## src/rtl/multi_delay_timer_if.sv

```systemverilog
// Control/status bundle for multi_delay_timer: per-channel start/stop/mode/value in,
// busy/done/remaining-count out.
interface multi_delay_timer_if #(
  parameter int unsigned NCH   = 4,
  parameter int unsigned WIDTH = 32
);
  logic [NCH-1:0]       start_port;
  logic [NCH-1:0]       stop_port;
  logic [NCH-1:0]       mode;
  logic [NCH*WIDTH-1:0] value;
  logic                 count_en;
  logic [NCH-1:0]       busy_port;
  logic [NCH-1:0]       done_port;
  logic [NCH*WIDTH-1:0] remaining_port;

  modport master (
    output start_port, stop_port, mode, value, count_en,
    input  busy_port, done_port, remaining_port
  );

  modport slave (
    input  start_port, stop_port, mode, value, count_en,
    output busy_port, done_port, remaining_port
  );
endinterface

```

## src/rtl/multi_delay_timer.sv

```systemverilog
// NCH independent countdown channels with one-shot/periodic mode, cancel, shared count
// enable and a registered one-cycle done pulse per expiry.
module multi_delay_timer #(
  parameter int unsigned NCH   = 4,
  parameter int unsigned WIDTH = 32
) (
  input logic                clock,
  input logic                reset,
  multi_delay_timer_if.slave bus
);

  typedef enum logic {StIdle, StRun} state_e;

  state_e           state_q     [NCH];
  logic [WIDTH-1:0] remaining_q [NCH];
  logic [WIDTH-1:0] period_q    [NCH];
  logic [NCH-1:0]   mode_q;
  logic [NCH-1:0]   done_q;

  always_ff @(posedge clock) begin
    if (reset) begin
      for (int unsigned i = 0; i < NCH; i++) begin
        state_q[i]     <= StIdle;
        remaining_q[i] <= '0;
        period_q[i]    <= '0;
      end
      mode_q <= '0;
      done_q <= '0;
    end else begin
      for (int unsigned i = 0; i < NCH; i++) begin
        done_q[i] <= 1'b0;
        if (bus.start_port[i]) begin
          // Start wins over stop and restarts a running channel without a done.
          period_q[i]    <= bus.value[i*WIDTH +: WIDTH];
          mode_q[i]      <= bus.mode[i];
          remaining_q[i] <= bus.value[i*WIDTH +: WIDTH];
          if (bus.value[i*WIDTH +: WIDTH] == '0) begin
            done_q[i]  <= 1'b1;
            state_q[i] <= bus.mode[i] ? StRun : StIdle;
          end else begin
            state_q[i] <= StRun;
          end
        end else if (state_q[i] == StRun) begin
          if (bus.stop_port[i]) begin
            state_q[i]     <= StIdle;
            remaining_q[i] <= '0;
          end else if (bus.count_en) begin
            // remaining==0 only occurs for periodic N=0, which expires every tick.
            if (remaining_q[i] <= WIDTH'(1)) begin
              done_q[i] <= 1'b1;
              if (mode_q[i]) begin
                remaining_q[i] <= period_q[i];
              end else begin
                state_q[i]     <= StIdle;
                remaining_q[i] <= '0;
              end
            end else begin
              remaining_q[i] <= remaining_q[i] - WIDTH'(1);
            end
          end
        end
      end
    end
  end

  always_comb begin
    bus.busy_port      = '0;
    bus.remaining_port = '0;
    for (int unsigned i = 0; i < NCH; i++) begin
      bus.busy_port[i]                    = (state_q[i] == StRun);
      bus.remaining_port[i*WIDTH +: WIDTH] = remaining_q[i];
    end
  end

  assign bus.done_port = done_q;

endmodule

```

## src/flat_wrapper.sv

```systemverilog
// flat-port wrapper written by rule: the top's interface ports become plain ports
module multi_delay_timer_flat 
#(
  parameter int unsigned NCH   = 4,
  parameter int unsigned WIDTH = 32
)
  (clock, reset, bus_start_port, bus_stop_port, bus_mode, bus_value, bus_count_en, bus_busy_port, bus_done_port, bus_remaining_port);
  multi_delay_timer_if #(.NCH(NCH), .WIDTH(WIDTH)) bus_i ();
  input logic clock;
  input logic reset;
  input wire logic [$bits(bus_i.start_port)-1:0] bus_start_port;
  input wire logic [$bits(bus_i.stop_port)-1:0] bus_stop_port;
  input wire logic [$bits(bus_i.mode)-1:0] bus_mode;
  input wire logic [$bits(bus_i.value)-1:0] bus_value;
  input wire logic [$bits(bus_i.count_en)-1:0] bus_count_en;
  output wire logic [$bits(bus_i.busy_port)-1:0] bus_busy_port;
  output wire logic [$bits(bus_i.done_port)-1:0] bus_done_port;
  output wire logic [$bits(bus_i.remaining_port)-1:0] bus_remaining_port;
  assign bus_i.start_port = bus_start_port;
  assign bus_i.stop_port = bus_stop_port;
  assign bus_i.mode = bus_mode;
  assign bus_i.value = bus_value;
  assign bus_i.count_en = bus_count_en;
  assign bus_busy_port = bus_i.busy_port;
  assign bus_done_port = bus_i.done_port;
  assign bus_remaining_port = bus_i.remaining_port;
  multi_delay_timer #(.NCH(NCH), .WIDTH(WIDTH)) u_core (.clock(clock), .reset(reset), .bus(bus_i));
endmodule
```

## config.mk

```make
export PLATFORM = ihp-sg13g2
export DESIGN_NAME = multi_delay_timer_flat
export DESIGN_NICKNAME = d
export VERILOG_FILES = /design/src/rtl/multi_delay_timer_if.sv /design/src/rtl/multi_delay_timer.sv /design/src/flat_wrapper.sv
export SDC_FILE = /design/constraint.sdc
export NUM_CORES = 1
export LEC_CHECK = 0
export ABC_CLOCK_PERIOD_IN_PS = 2100
export BUFFER_PORTS_ARGS = -buffer_cell sg13g2_buf_2
export CORE_MARGIN = 20
export CORE_UTILIZATION = 35
export DETAILED_ROUTE_END_ITERATION = 10
export GPL_ROUTABILITY_DRIVEN = 0
export HOLD_SLACK_MARGIN = 0.15
export PLACE_DENSITY = 0.6
export SLEW_MARGIN = 20
export SYNTH_ARGS = -nofsm -noshare
export SYNTH_HDL_FRONTEND = slang
export SYNTH_SLANG_ARGS = --single-unit
```

## constraint.sdc

```tcl
create_clock -name clock -period 2.1 [get_ports clock]
set_clock_uncertainty 0.1 [all_clocks]
set_input_delay 0.315 -clock clock [delete_from_list [all_inputs] [get_ports clock]]
set_output_delay 0.315 -clock clock [all_outputs]
set_load 0.01 [all_outputs]
```

==> qor.yml, run 1 <==
outcome: "finished clean"
min_to: "u_core.state_q[2]"
rrSetupSlack_ns: 0.12
wl_metal2_um: 40700
drv_fanout: 0
drive_gt1_share_pct: 14.6
maxSlewHeadroom_pct: 79.1
hold_start: "bus_stop_port[2]"
cts_buffer_depth: 3
drv_cap: 0
power.internal_mw: 11.3
hold_viol_final: 0
netSwitchingFraction_pct: 19.5
cts_buffers: 43
start_util_pct: 35.7
drc: 0
finalSetupTns_ns: 0
crit_fanout: 7
worstHoldPathCells: 4
rows: 74
syn_area_sq_mm: 0.0285
metal3RoutedLength_um: 35100
total_power_mw: 14.1
n_antenna_cell: 0
dr.pass1.iters: 5
post_drt_wl_per_cell_um: 30.0
grt_pass1_vias: 16100
cts_tree: "done"
synth_top_area_share_pct: 46.1
n_tap_cell: 0
antenna_found_initial: 0
grt_start_max_net_pins: 9
fmax_mhz: 496
yosys_register_bits: 268
clkPwrFrac_pct: 36.2
hp-class: "in -> reg"
p_comb_share_pct: 10.6
port_buffers: 278
critPathRequiredTime_ns: 2.14
cellLeakagePower_nw: 2860
path_clk_slew_ns: 0.02
fin_area_sq_mm: 0.0372
seq_power_share_pct: 53.2
area_growth_syn_to_layout_pct: 30.7
wl_um: 78600
track_usage_pct: 9.49
vdd_drop_max_mv: 9.84
clkSinkCount: 268
dieWidth_um: 325
tightest_slew_ns: 0.524
place_ws_ns: 0.0533
crit_path_start_kind: "primary input"
r2r_cells: 8
synth.distinct_cells: 34
slew_violations: 0
place_area_sq_mm: 0.0328
nNetsFinal: 2759
yosys.area.top_type: "dfrbpq_1"
postRouteAntennaNets: 0
yosysSeqAreaShare_pct: 46.1
arrival_ns: 2.06
coreArea_sq_mm: 0.0798
setup_viol: 0
fin_ws_ns: 0.0830
grt_pass1_wl_um: 119000
die_area_sq_mm: 0.106
vias: 15800
worstSetupPathType: "in -> reg"
layout_min_cycle_time_ns: 2.02
initialDrtViolationCount: 806
clock-root-buffer: "buf_16"
synth_warnings: 1
critPathCaptureType: "flip-flop"
overflow: 0
reg2reg_from: "u_core.remaining_q[1][2]"
r2r_end: "u_core.remaining_q[1][13]"
p_sw_mw: 2.74
post-dp-hpwl_um: 61700
die_h_um: 325
syn_inst: 1900
synthTopCellsByArea: "dfrbpq_1, nand2_1, a21oi_1"
finalCritPeriodShare_pct: 96.0
powerDensity_mw_per_mm2: 378
wl_metal4_um: 2740
insertion_delay_ns: 0.28
fillers: 4831
ios: 279
vias_per_cell: 6.05
htreeDepth: 3
synth_area_per_cell_sq_um: 15.0
rsz0062_at_grt: "false"
[placed cells by master (no fill, tap or decap), drive strengths merged, types with 13 or more instances in the layout]
master,synthesis,final
a221oi,89,89
nand2b,98,98
nor3,63,63
nand2,274,274
tiehi,1,268
a22oi,62,62
nand3,44,44
buf,235,553
dfrbpq,268,268
nand4,37,37
dlygate4sd3,0,135
and2,77,77
nor4,79,79
or2,13,13
o21ai,166,166
inv,40,41
a21oi,176,176
a21o,21,21
xnor2,24,24
xor2,13,13
nor2b,20,20
nor2,62,62
[worst max-delay path, stage by stage]
cell and delay, ns:
dlygate4sd3_1 0.35, buf_2 0.10, buf_1 0.14, inv_1 0.14, buf_1 0.15, nor2_1 0.43
nand2b_1 0.13, a22oi_1 0.13, a21o_1 0.13, a21oi_1 0.04
[power by group through the flow]
| stage | Clock, mW | Sequential, mW | Combinational [mW] |
|---|---|---|---|
| 2_1_floorplan | 0 | 7.46 | 0.844 |
| 3_3_place_gp | 0 | 7.54 | 1.31 |
| 3_5_place_dp | 0 | 7.54 | 1.33 |
| 4_1_cts | 5.15 | 7.49 | 1.49 |
| 5_1_grt | 5.34 | 7.52 | 1.66 |
| 6_report | 5.09 | 7.49 | 1.50 |
[cell families (layout without fill, tap and decap cells)]
kind of cell	after synthesis	after routing	synth area share, %
muxes	2	2	0.127
and+or+nand+nor	803	803	25.4
xor gates and xnor gates	37	37	1.88
AOI/OAI and AO/OA	514	514	18.7
buffers and inverters	275	729	7.77
other	1	268	0.0255
DFF	268	268	46.1
[registers in the layout (all words and copies together), names as in the netlist]
register,cells
u_core.period_q,128
u_core.remaining_q,128
u_core.bus.done_port,4
u_core.mode_q,4
u_core.state_q,4
[through the flow]
| step | util (%) | hold slack [ns] | std cells |
|---|---|---|---|
| after floorplan | - | 0.178 | 2167 |
| after global placement | 41.1 | 0.193 | 2433 |
| after detailed placement | 41.1 | 0.196 | 2433 |
| after CTS | 46.6 | 0.169 | 2618 |
| after global routing | 46.7 | 0.179 | 2621 |
| final | 46.7 | 0.200 | 2621 |
[worst max-delay path by stage]
stage | from | endpoint | cells after the start | slack [ns]
after floorplan | bus_count_en | u_core.remaining_q[2][21] | 10 | 0.52
after global placement | u_core.remaining_q[3][12] | u_core.remaining_q[3][9] | 6 | 0.08
after detailed placement | bus_count_en | u_core.remaining_q[3][11] | 8 | 0.05
after CTS | u_core.remaining_q[3][12] | u_core.remaining_q[3][11] | 6 | 0.06
after global routing | u_core.remaining_q[1][26] | u_core.remaining_q[1][18] | 7 | 0.004
final | bus_start_port[0] | u_core.remaining_q[0][31] | 10 | 0.08
[synthesized netlist by cell type]
cell type  count
nand2_1      273
dfrbpq_1     268
a21oi_1      176
o21ai_1      166
buf_1        155
nand2b_1      98
a221oi_1      89
and2_1        77
nor4_1        66
a22oi_1       62
nor2_1        59
buf_2         58
nor3_1        57
nand3_1       44
inv_1         40
nand4_1       37
xnor2_1       24
a21o_1        21
nor2b_1       20
buf_4         19
nor4_2        13
or2_1         13
xor2_1        13
nand3b_1      10
or3_1          9
and3_1         6
nor3_2         6
or4_1          6
and4_1         5
buf_8          3
nor2_2         3
mux2_1         2
nand2_2        1
tiehi          1
[per-layer routing]
| layer | GRT usage, % | vias up | share of wire (%) |
|---|---|---|---|
| Metal1 | - | 8082 | - |
| Metal2 | 23.3 | 7367 | 52 |
| Metal3 | 15.3 | 392 | 45 |
| Metal4 | 0.228 | 5 | 3.5 |
| Metal5 | 0 | - | 0.076 |
[final cells by class]
class	instances	area [sq um]	area share [%]
tie cells	268	1950	5.22
clock inverters	1	10.9	0.0292
inverters	40	218	0.585
repair buffers	639	6550	17.6
multi-input cells	1356	13200	35.3
flip-flops and latches	268	13100	35.3
clock buffers	49	2220	5.97
[repair_timing]
item,CTS,global route
setup buffers,0,3
hold endpoints to repair,158,0
hold buffers,135,0
setup endpoints to repair,0,26
resized for setup,0,2
(Power assumes the default switching activity.)
==> inputs of run 2 (changes only) <==
--- a/config.mk
+++ b/config.mk
@@ -13,7 +13,8 @@
 export GPL_ROUTABILITY_DRIVEN = 0
 export HOLD_SLACK_MARGIN = 0.15
 export PLACE_DENSITY = 0.6
-export SLEW_MARGIN = 20
+export RECOVER_POWER = 100
+export SLEW_MARGIN = 10
 export SYNTH_ARGS = -nofsm -noshare
 export SYNTH_HDL_FRONTEND = slang
 export SYNTH_SLANG_ARGS = --single-unit
==> run 2 against run 1 <==
- cell area fell by 0.86%
- non-clock buffer count stayed put
- clock-buffer cell count unchanged
- sequential share of layout area increased by 0.31 points
- sequential power about the same
- via count rose by 0.15%
- power shrank 0.24%
- fmax down 0.58%
==> qor.yml, run 2 (same netlist as run 1, synthesis figures left out) <==
slew_violations: 0  # unchanged
area_growth_syn_to_layout_pct: 29.5  # was 30.7%
htreeDepth: 3  # unchanged
port_buffers: 278  # unchanged
finalSetupTns_ns: 0  # unchanged
crit_chain: "dlygate4sd3_1, buf_2, buf_1, inv_1, nand3b_1, dlygate4sd1_1, a22oi_1, nand2_1, a21o_1"  # was dlygate4sd3_1, buf_2, buf_1, inv_1, buf_1, nor2_1, nand2b_1, a22oi_1, a21o_1, a21oi_1
die_h_um: 325  # unchanged
dr.pass1.iters: 5  # unchanged
drive_gt1_share_pct: 8.70  # was 14.6%
whs_ns: 0.200  # about the same
vias_per_cell: 6.05  # about the same
cts_buffers: 43  # unchanged
start_util_pct: 35.7  # unchanged
track_usage_pct: 9.49  # unchanged
postRouteAntennaNets: 0  # unchanged
rsz0062_at_grt: "false"  # unchanged
total_power_mw: 14.0  # was 14.1 mW
coreArea_sq_mm: 0.0798  # unchanged
maxSlewHeadroom_pct: 79.4  # was 79.1%
dieWidth_um: 325  # unchanged
die_area_sq_mm: 0.106  # unchanged
crit_family: "buffers and inverters"  # unchanged
p_sw_mw: 2.75  # was 2.74 mW
clkPwrFrac_pct: 36.3  # was 36.2%
drv_fanout: 0  # unchanged
netSwitchingFraction_pct: 19.6  # was 19.5%
clkSinkCount: 268  # unchanged
slowest_stage: "nand3b_1"  # was nor2_1
layout_min_cycle_time_ns: 2.03  # was 2.02 ns
drc: 0  # unchanged
post-dp-hpwl_um: 61700  # unchanged
vias: 15900  # was 15.8k
hp-class: "in -> reg"  # unchanged
overflow: 0  # unchanged
path_clk_slew_ns: 0.02  # about the same
fmax_mhz: 493  # was 496 MHz
clock-root-buffer: "buf_16"  # unchanged
drv_cap: 0  # unchanged
setup_viol: 0  # unchanged
critPathRequiredTime_ns: 2.16  # was 2.14 ns
crit_fanout: 7  # unchanged
cellLeakagePower_nw: 2860  # about the same
finalCritPeriodShare_pct: 96.6  # was 96.0%
ios: 279  # unchanged
seq_power_share_pct: 53.3  # was 53.2%
grt_pass1_vias: 16100  # unchanged
outcome: "finished clean"  # unchanged
tightest_slew_ns: 0.517  # was 0.524 ns
hold_viol_final: 0  # unchanged
cts_buffer_depth: 3  # unchanged
insertion_delay_ns: 0.28  # about the same
crit_path_start_kind: "primary input"  # unchanged
slowest_delay_ns: 0.44  # was 0.43 ns
final_cell_mix: "buf_1, nand2_1, dfrbpq_1, tiehi, a21oi_1"  # was buf_2, nand2_1, dfrbpq_1, tiehi, buf_1
postLayoutCoreUtil_pct: 46.3  # was 46.7%
n_tap_cell: 0  # unchanged
wl_um: 78500  # was 78,600 um
powerDensity_mw_per_mm2: 381  # was 378 mW/mm^2
rows: 74  # unchanged
p_comb_share_pct: 10.4  # was 10.6%
timing.critical_path.buf_inv: 5  # unchanged
worstSetupPathType: "in -> reg"  # unchanged
initialDrtViolationCount: 827  # was 806
vdd_drop_max_mv: 7.07  # was 9.84 mV
n_antenna_cell: 0  # unchanged
reg_top3: "u_core.period_q x128, u_core.remaining_q x128"  # unchanged
power.internal_mw: 11.3  # about the same
post_drt_wl_per_cell_um: 29.9  # was 30.0 um
critPathCaptureType: "flip-flop"  # unchanged
grt_pass1_wl_um: 119000  # unchanged
rrSetupSlack_ns: 0.13  # was 0.12 ns
arrival_ns: 2.09  # was 2.06 ns
grt_start_max_net_pins: 9  # unchanged
antenna_found_initial: 0  # unchanged
nNetsFinal: 2759  # unchanged
cts_tree: "done"  # unchanged
final_common_cell: "buf_1"  # was buf_2
run 2: layout make-up:
cell class                      instances  area (sq um)
Tie cell                              268          1950
Timing Repair Buffer                  639          6260
Sequential cell                       268         13100
Clock inverter                          1          10.9
Clock buffer                           49          2220
Fill cell                            4880         42800
Multi-Input combinational cell       1356         13100
Inverter                               40           218
run 2: power by group through the flow:
stage / registers (mW) / logic (mW) / clock network [mW]
after floorplan: 7.46 / 0.844 / 0
after global placement: 7.54 / 1.31 / 0
after detailed placement: 7.54 / 1.33 / 0
after CTS: 7.49 / 1.49 / 5.15
after global routing: 7.52 / 1.62 / 5.34
final: 7.49 / 1.46 / 5.10
run 2: layer usage:
layer	track usage [%]	routed length [um]	vias up
Metal4	0.228	2830	5
Metal3	15.3	35300	416
Metal2	23.3	40300	7369
Metal1	-	-	8079
Metal5	0	30	-
run 2: path summary, 6_finish.rpt:
path,endpoint,start,cells after the start
max,u_core.remaining_q[0][17],bus_start_port[0],9
min,u_core.state_q[2],bus_stop_port[2],4
max reg2reg,u_core.remaining_q[2][0],u_core.remaining_q[2][16],8
min reg2reg,u_core.period_q[2][10],u_core.period_q[2][10],2
run 2: what timing repair did:
action                                 4_1_cts  5_1_grt
setup endpoints to repair                    0       26
hold buffers                               135        0
gates resized for setup                      0        2
endpoints found under the hold margin      158        0
setup buffers                                0        3
run 2: through the flow:
stage | instances | worst slack [ns] | instance area (sq um)
finish | 2621 | 0.0713 | 36900
global route | 2621 | 0.00750 | 36900
CTS | 2618 | 0.0581 | 37200
detailed placement | 2433 | 0.0533 | 32800
global placement | 2433 | 0.0834 | 32800
floorplan | 2167 | 0.523 | 30400
run 2: worst reg2reg max path, stage by stage, from the launching register on:
cell,delay [ns]
dfrbpq_1,0.22
nor4_1,0.38
nand4_1,0.18
buf_1,0.15
nor4_1,0.27
buf_1,0.20
buf_2,0.17
a221oi_1,0.10
a22oi_1,0.08
==> inputs of run 3 (changes only) <==
--- a/config.mk
+++ b/config.mk
@@ -9,6 +9,7 @@
 export BUFFER_PORTS_ARGS = -buffer_cell sg13g2_buf_2
 export CORE_MARGIN = 20
 export CORE_UTILIZATION = 35
+export CTS_BUF_LIST = sg13g2_buf_2
 export DETAILED_ROUTE_END_ITERATION = 10
 export GPL_ROUTABILITY_DRIVEN = 0
 export HOLD_SLACK_MARGIN = 0.15
==> run 3 against run 2 <==
- the run now ends with max-fanout violations unresolved
- routed wire length is 3.2% higher
- fmax is 0.67% lower
- register-to-register slack worse by 0.02 ns
- power is 19% lower
- critical path type unchanged
- critical path depth is 1 higher
- non-clock buffer count is 91 higher
- sequential power is 0.7% lower
- highest routed layer unchanged
==> qor.yml, run 3 (same netlist as run 1, synthesis figures left out) <==
outcome: "finished, violations left"  # was finished clean
failed_checks: "max-fanout violations"
n_tap_cell: 0  # unchanged
cts_tree: "done"  # unchanged
arrival_ns: 2.36  # was 2.09 ns
whs_ns: 0.211  # was 0.200 ns
tightest_slew_ns: 0.525  # was 0.517 ns
setup_viol: 0  # unchanged
fin_area_sq_mm: 0.0373  # was 0.0369 sq mm
clock-root-buffer: "buf_2"  # was buf_16
rrSetupSlack_ns: 0.11  # was 0.13 ns
r2r_cells: 8  # unchanged
overflow: 0  # unchanged
hold_viol_final: 0  # unchanged
timing.critical_path.buf_inv: 9  # was 5
power.internal_mw: 8.89  # was 11.3 mW
ios: 279  # unchanged
worstSetupPathType: "in -> reg"  # unchanged
cts_buffer_depth: 3  # unchanged
slowest_stage: "dlygate4sd3_1"  # was nand3b_1
netSwitchingFraction_pct: 22.0  # was 19.6%
postRouteAntennaNets: 0  # unchanged
p_sw_mw: 2.50  # was 2.75 mW
htreeDepth: 4  # was 3
track_usage_pct: 9.72  # was 9.49%
p_comb_share_pct: 13.8  # was 10.4%
dr.pass1.iters: 5  # unchanged
post-dp-hpwl_um: 61700  # unchanged
crit_chain: "buf_2, buf_2, dlygate4sd3_1, buf_1, buf_2, buf_1, buf_1, buf_1, a21oi_1, dlygate4sd3_1"  # was dlygate4sd3_1, buf_2, buf_1, inv_1, nand3b_1, dlygate4sd1_1, a22oi_1, nand2_1, a21o_1
dieWidth_um: 325  # unchanged
fmax_mhz: 490  # was 493 MHz
path_clk_slew_ns: 0.05  # was 0.02 ns
finalCritPeriodShare_pct: 97.3  # was 96.6%
clkSinkCount: 268  # unchanged
maxSlewHeadroom_pct: 79.1  # was 79.4%
drv_cap: 0  # unchanged
grt_start_max_net_pins: 17  # was 9
antenna_found_initial: 2  # was 0
critPathCaptureType: "flip-flop"  # unchanged
final_common_cell: "buf_1"  # unchanged
vias_per_cell: 5.91  # was 6.05
drv_fanout: 1  # was 0
rows: 74  # unchanged
total_power_mw: 11.4  # was 14.0 mW
insertion_delay_ns: 0.56  # was 0.28 ns
grt_pass1_wl_um: 122000  # was 119,000 um
worstHoldPathCells: 2  # was 4
reg_top3: "u_core.period_q x128, u_core.remaining_q x128"  # unchanged
endpoint: "u_core.period_q[3][17]"  # was u_core.remaining_q[0][17]
finalSetupTns_ns: 0  # unchanged
drive_gt1_share_pct: 10.4  # was 8.70%
cellLeakagePower_nw: 2810  # was 2860 nW
hp-class: "reg -> reg"  # was in -> reg
r2r_end: "u_core.remaining_q[1][13]"  # was u_core.remaining_q[2][0]
vias: 16500  # was 15.9k
crit_family: "buffers and inverters"  # unchanged
vdd_drop_max_mv: 12.0  # was 7.07 mV
crit_path_start: "reset"  # was bus_start_port[0]
powerDensity_mw_per_mm2: 306  # was 381 mW/mm^2
clkPwrFrac_pct: 21.0  # was 36.3%
port_buffers: 278  # unchanged
final_cell_mix: "buf_1, nand2_1, dfrbpq_1, tiehi, buf_2"  # was buf_1, nand2_1, dfrbpq_1, tiehi, a21oi_1
worst-path-stages: 10  # was 9
initialDrtViolationCount: 981  # was 827
layout_min_cycle_time_ns: 2.04  # was 2.03 ns
post_drt_wl_per_cell_um: 29.0  # was 29.9 um
crit_path_start_kind: "primary input"  # unchanged
place_area_sq_mm: 0.0328  # unchanged
n_antenna_cell: 0  # unchanged
slowest_delay_ns: 0.40  # was 0.44 ns
start_util_pct: 35.7  # unchanged
slew_violations: 0  # unchanged
fillers: 4946  # was 4,880
crit_fanout: 8  # was 7
coreArea_sq_mm: 0.0798  # unchanged
drc: 0  # unchanged
critPathRequiredTime_ns: 2.42  # was 2.16 ns
rsz0062_at_grt: "false"  # unchanged
wl_um: 81000  # was 78,500 um
seq_power_share_pct: 65.3  # was 53.3%
die_area_sq_mm: 0.106  # unchanged
area_growth_syn_to_layout_pct: 30.8  # was 29.5%
nNetsFinal: 2896  # was 2,759
cts_buffers: 89  # was 43
grt_pass1_vias: 16600  # was 16.1k
die_h_um: 325  # unchanged
cpMostUsedCell: "buf_1"
reg2reg_from: "u_core.remaining_q[1][3]"  # was u_core.remaining_q[2][16]
## run 3: routing by layer
metal / vias to the layer above / track usage [%] / wire, um
Metal1: 8354 / - / -
Metal2: 7709 / 23.8 / 41800
Metal3: 427 / 15.7 / 36000
Metal4: 4 / 0.240 / 3080
Metal5: - / 0 / 43
## run 3: power groups by stage
stage / clock network [mW] / logic [mW] / registers, mW
final: 2.39 / 1.57 / 7.44
after global routing: 2.67 / 1.73 / 7.46
after CTS: 2.40 / 1.55 / 7.44
after detailed placement: 0 / 1.33 / 7.54
after global placement: 0 / 1.31 / 7.54
after floorplan: 0 / 0.844 / 7.46
## run 3: worst min-delay path by stage
stage                           start                        to  slack, ns
6_report        u_core.period_q[0][9]     u_core.period_q[0][9]       0.21
5_1_grt                 bus_value[16]    u_core.period_q[0][16]       0.15
4_1_cts                         reset   u_core.bus.done_port[2]       0.15
3_5_place_dp    u_core.period_q[0][8]     u_core.period_q[0][8]       0.20
3_3_place_gp   u_core.period_q[0][29]    u_core.period_q[0][29]       0.19
2_1_floorplan   u_core.period_q[2][4]  u_core.remaining_q[2][4]       0.18
## run 3: what timing repair did
item / in CTS / in global routing
endpoints found under the hold margin: 268 / 29
endpoints found under the setup margin: 0 / 32
resized for setup: 0 / 4
setup buffers: 0 / 3
hold buffers: 196 / 30
## run 3: through the flow
step                util, %  setup WS, ns  std cells
floorplan                 -         0.523       2167
global placement       41.1        0.0834       2433
detailed placement     41.1        0.0533       2433
CTS                    46.4        0.0515       2757
global route           46.7       0.00896       2790
finish                 46.7        0.0577       2790
## run 3: cell type report
| class | count | area, sq um | area share, % |
|---|---|---|---|
| multi-input cells | 1356 | 13100 | 35.3 |
| flip-flops and latches | 268 | 13100 | 35.2 |
| repair buffers | 730 | 7770 | 20.8 |
| tie cells | 268 | 1950 | 5.22 |
| clock buffers | 97 | 880 | 2.36 |
| inverters | 40 | 218 | 0.584 |
| clock inverters | 31 | 181 | 0.487 |
## run 3: worst min-delay path, delay by kind of cell (launching register included)
| family | cells | cell delay [ns] |
|---|---|---|
| DFF | 1 | 0.18 |
| and+or+nand+nor | 1 | 0.04 |
| AOI/OAI and AO/OA | 1 | 0.05 |
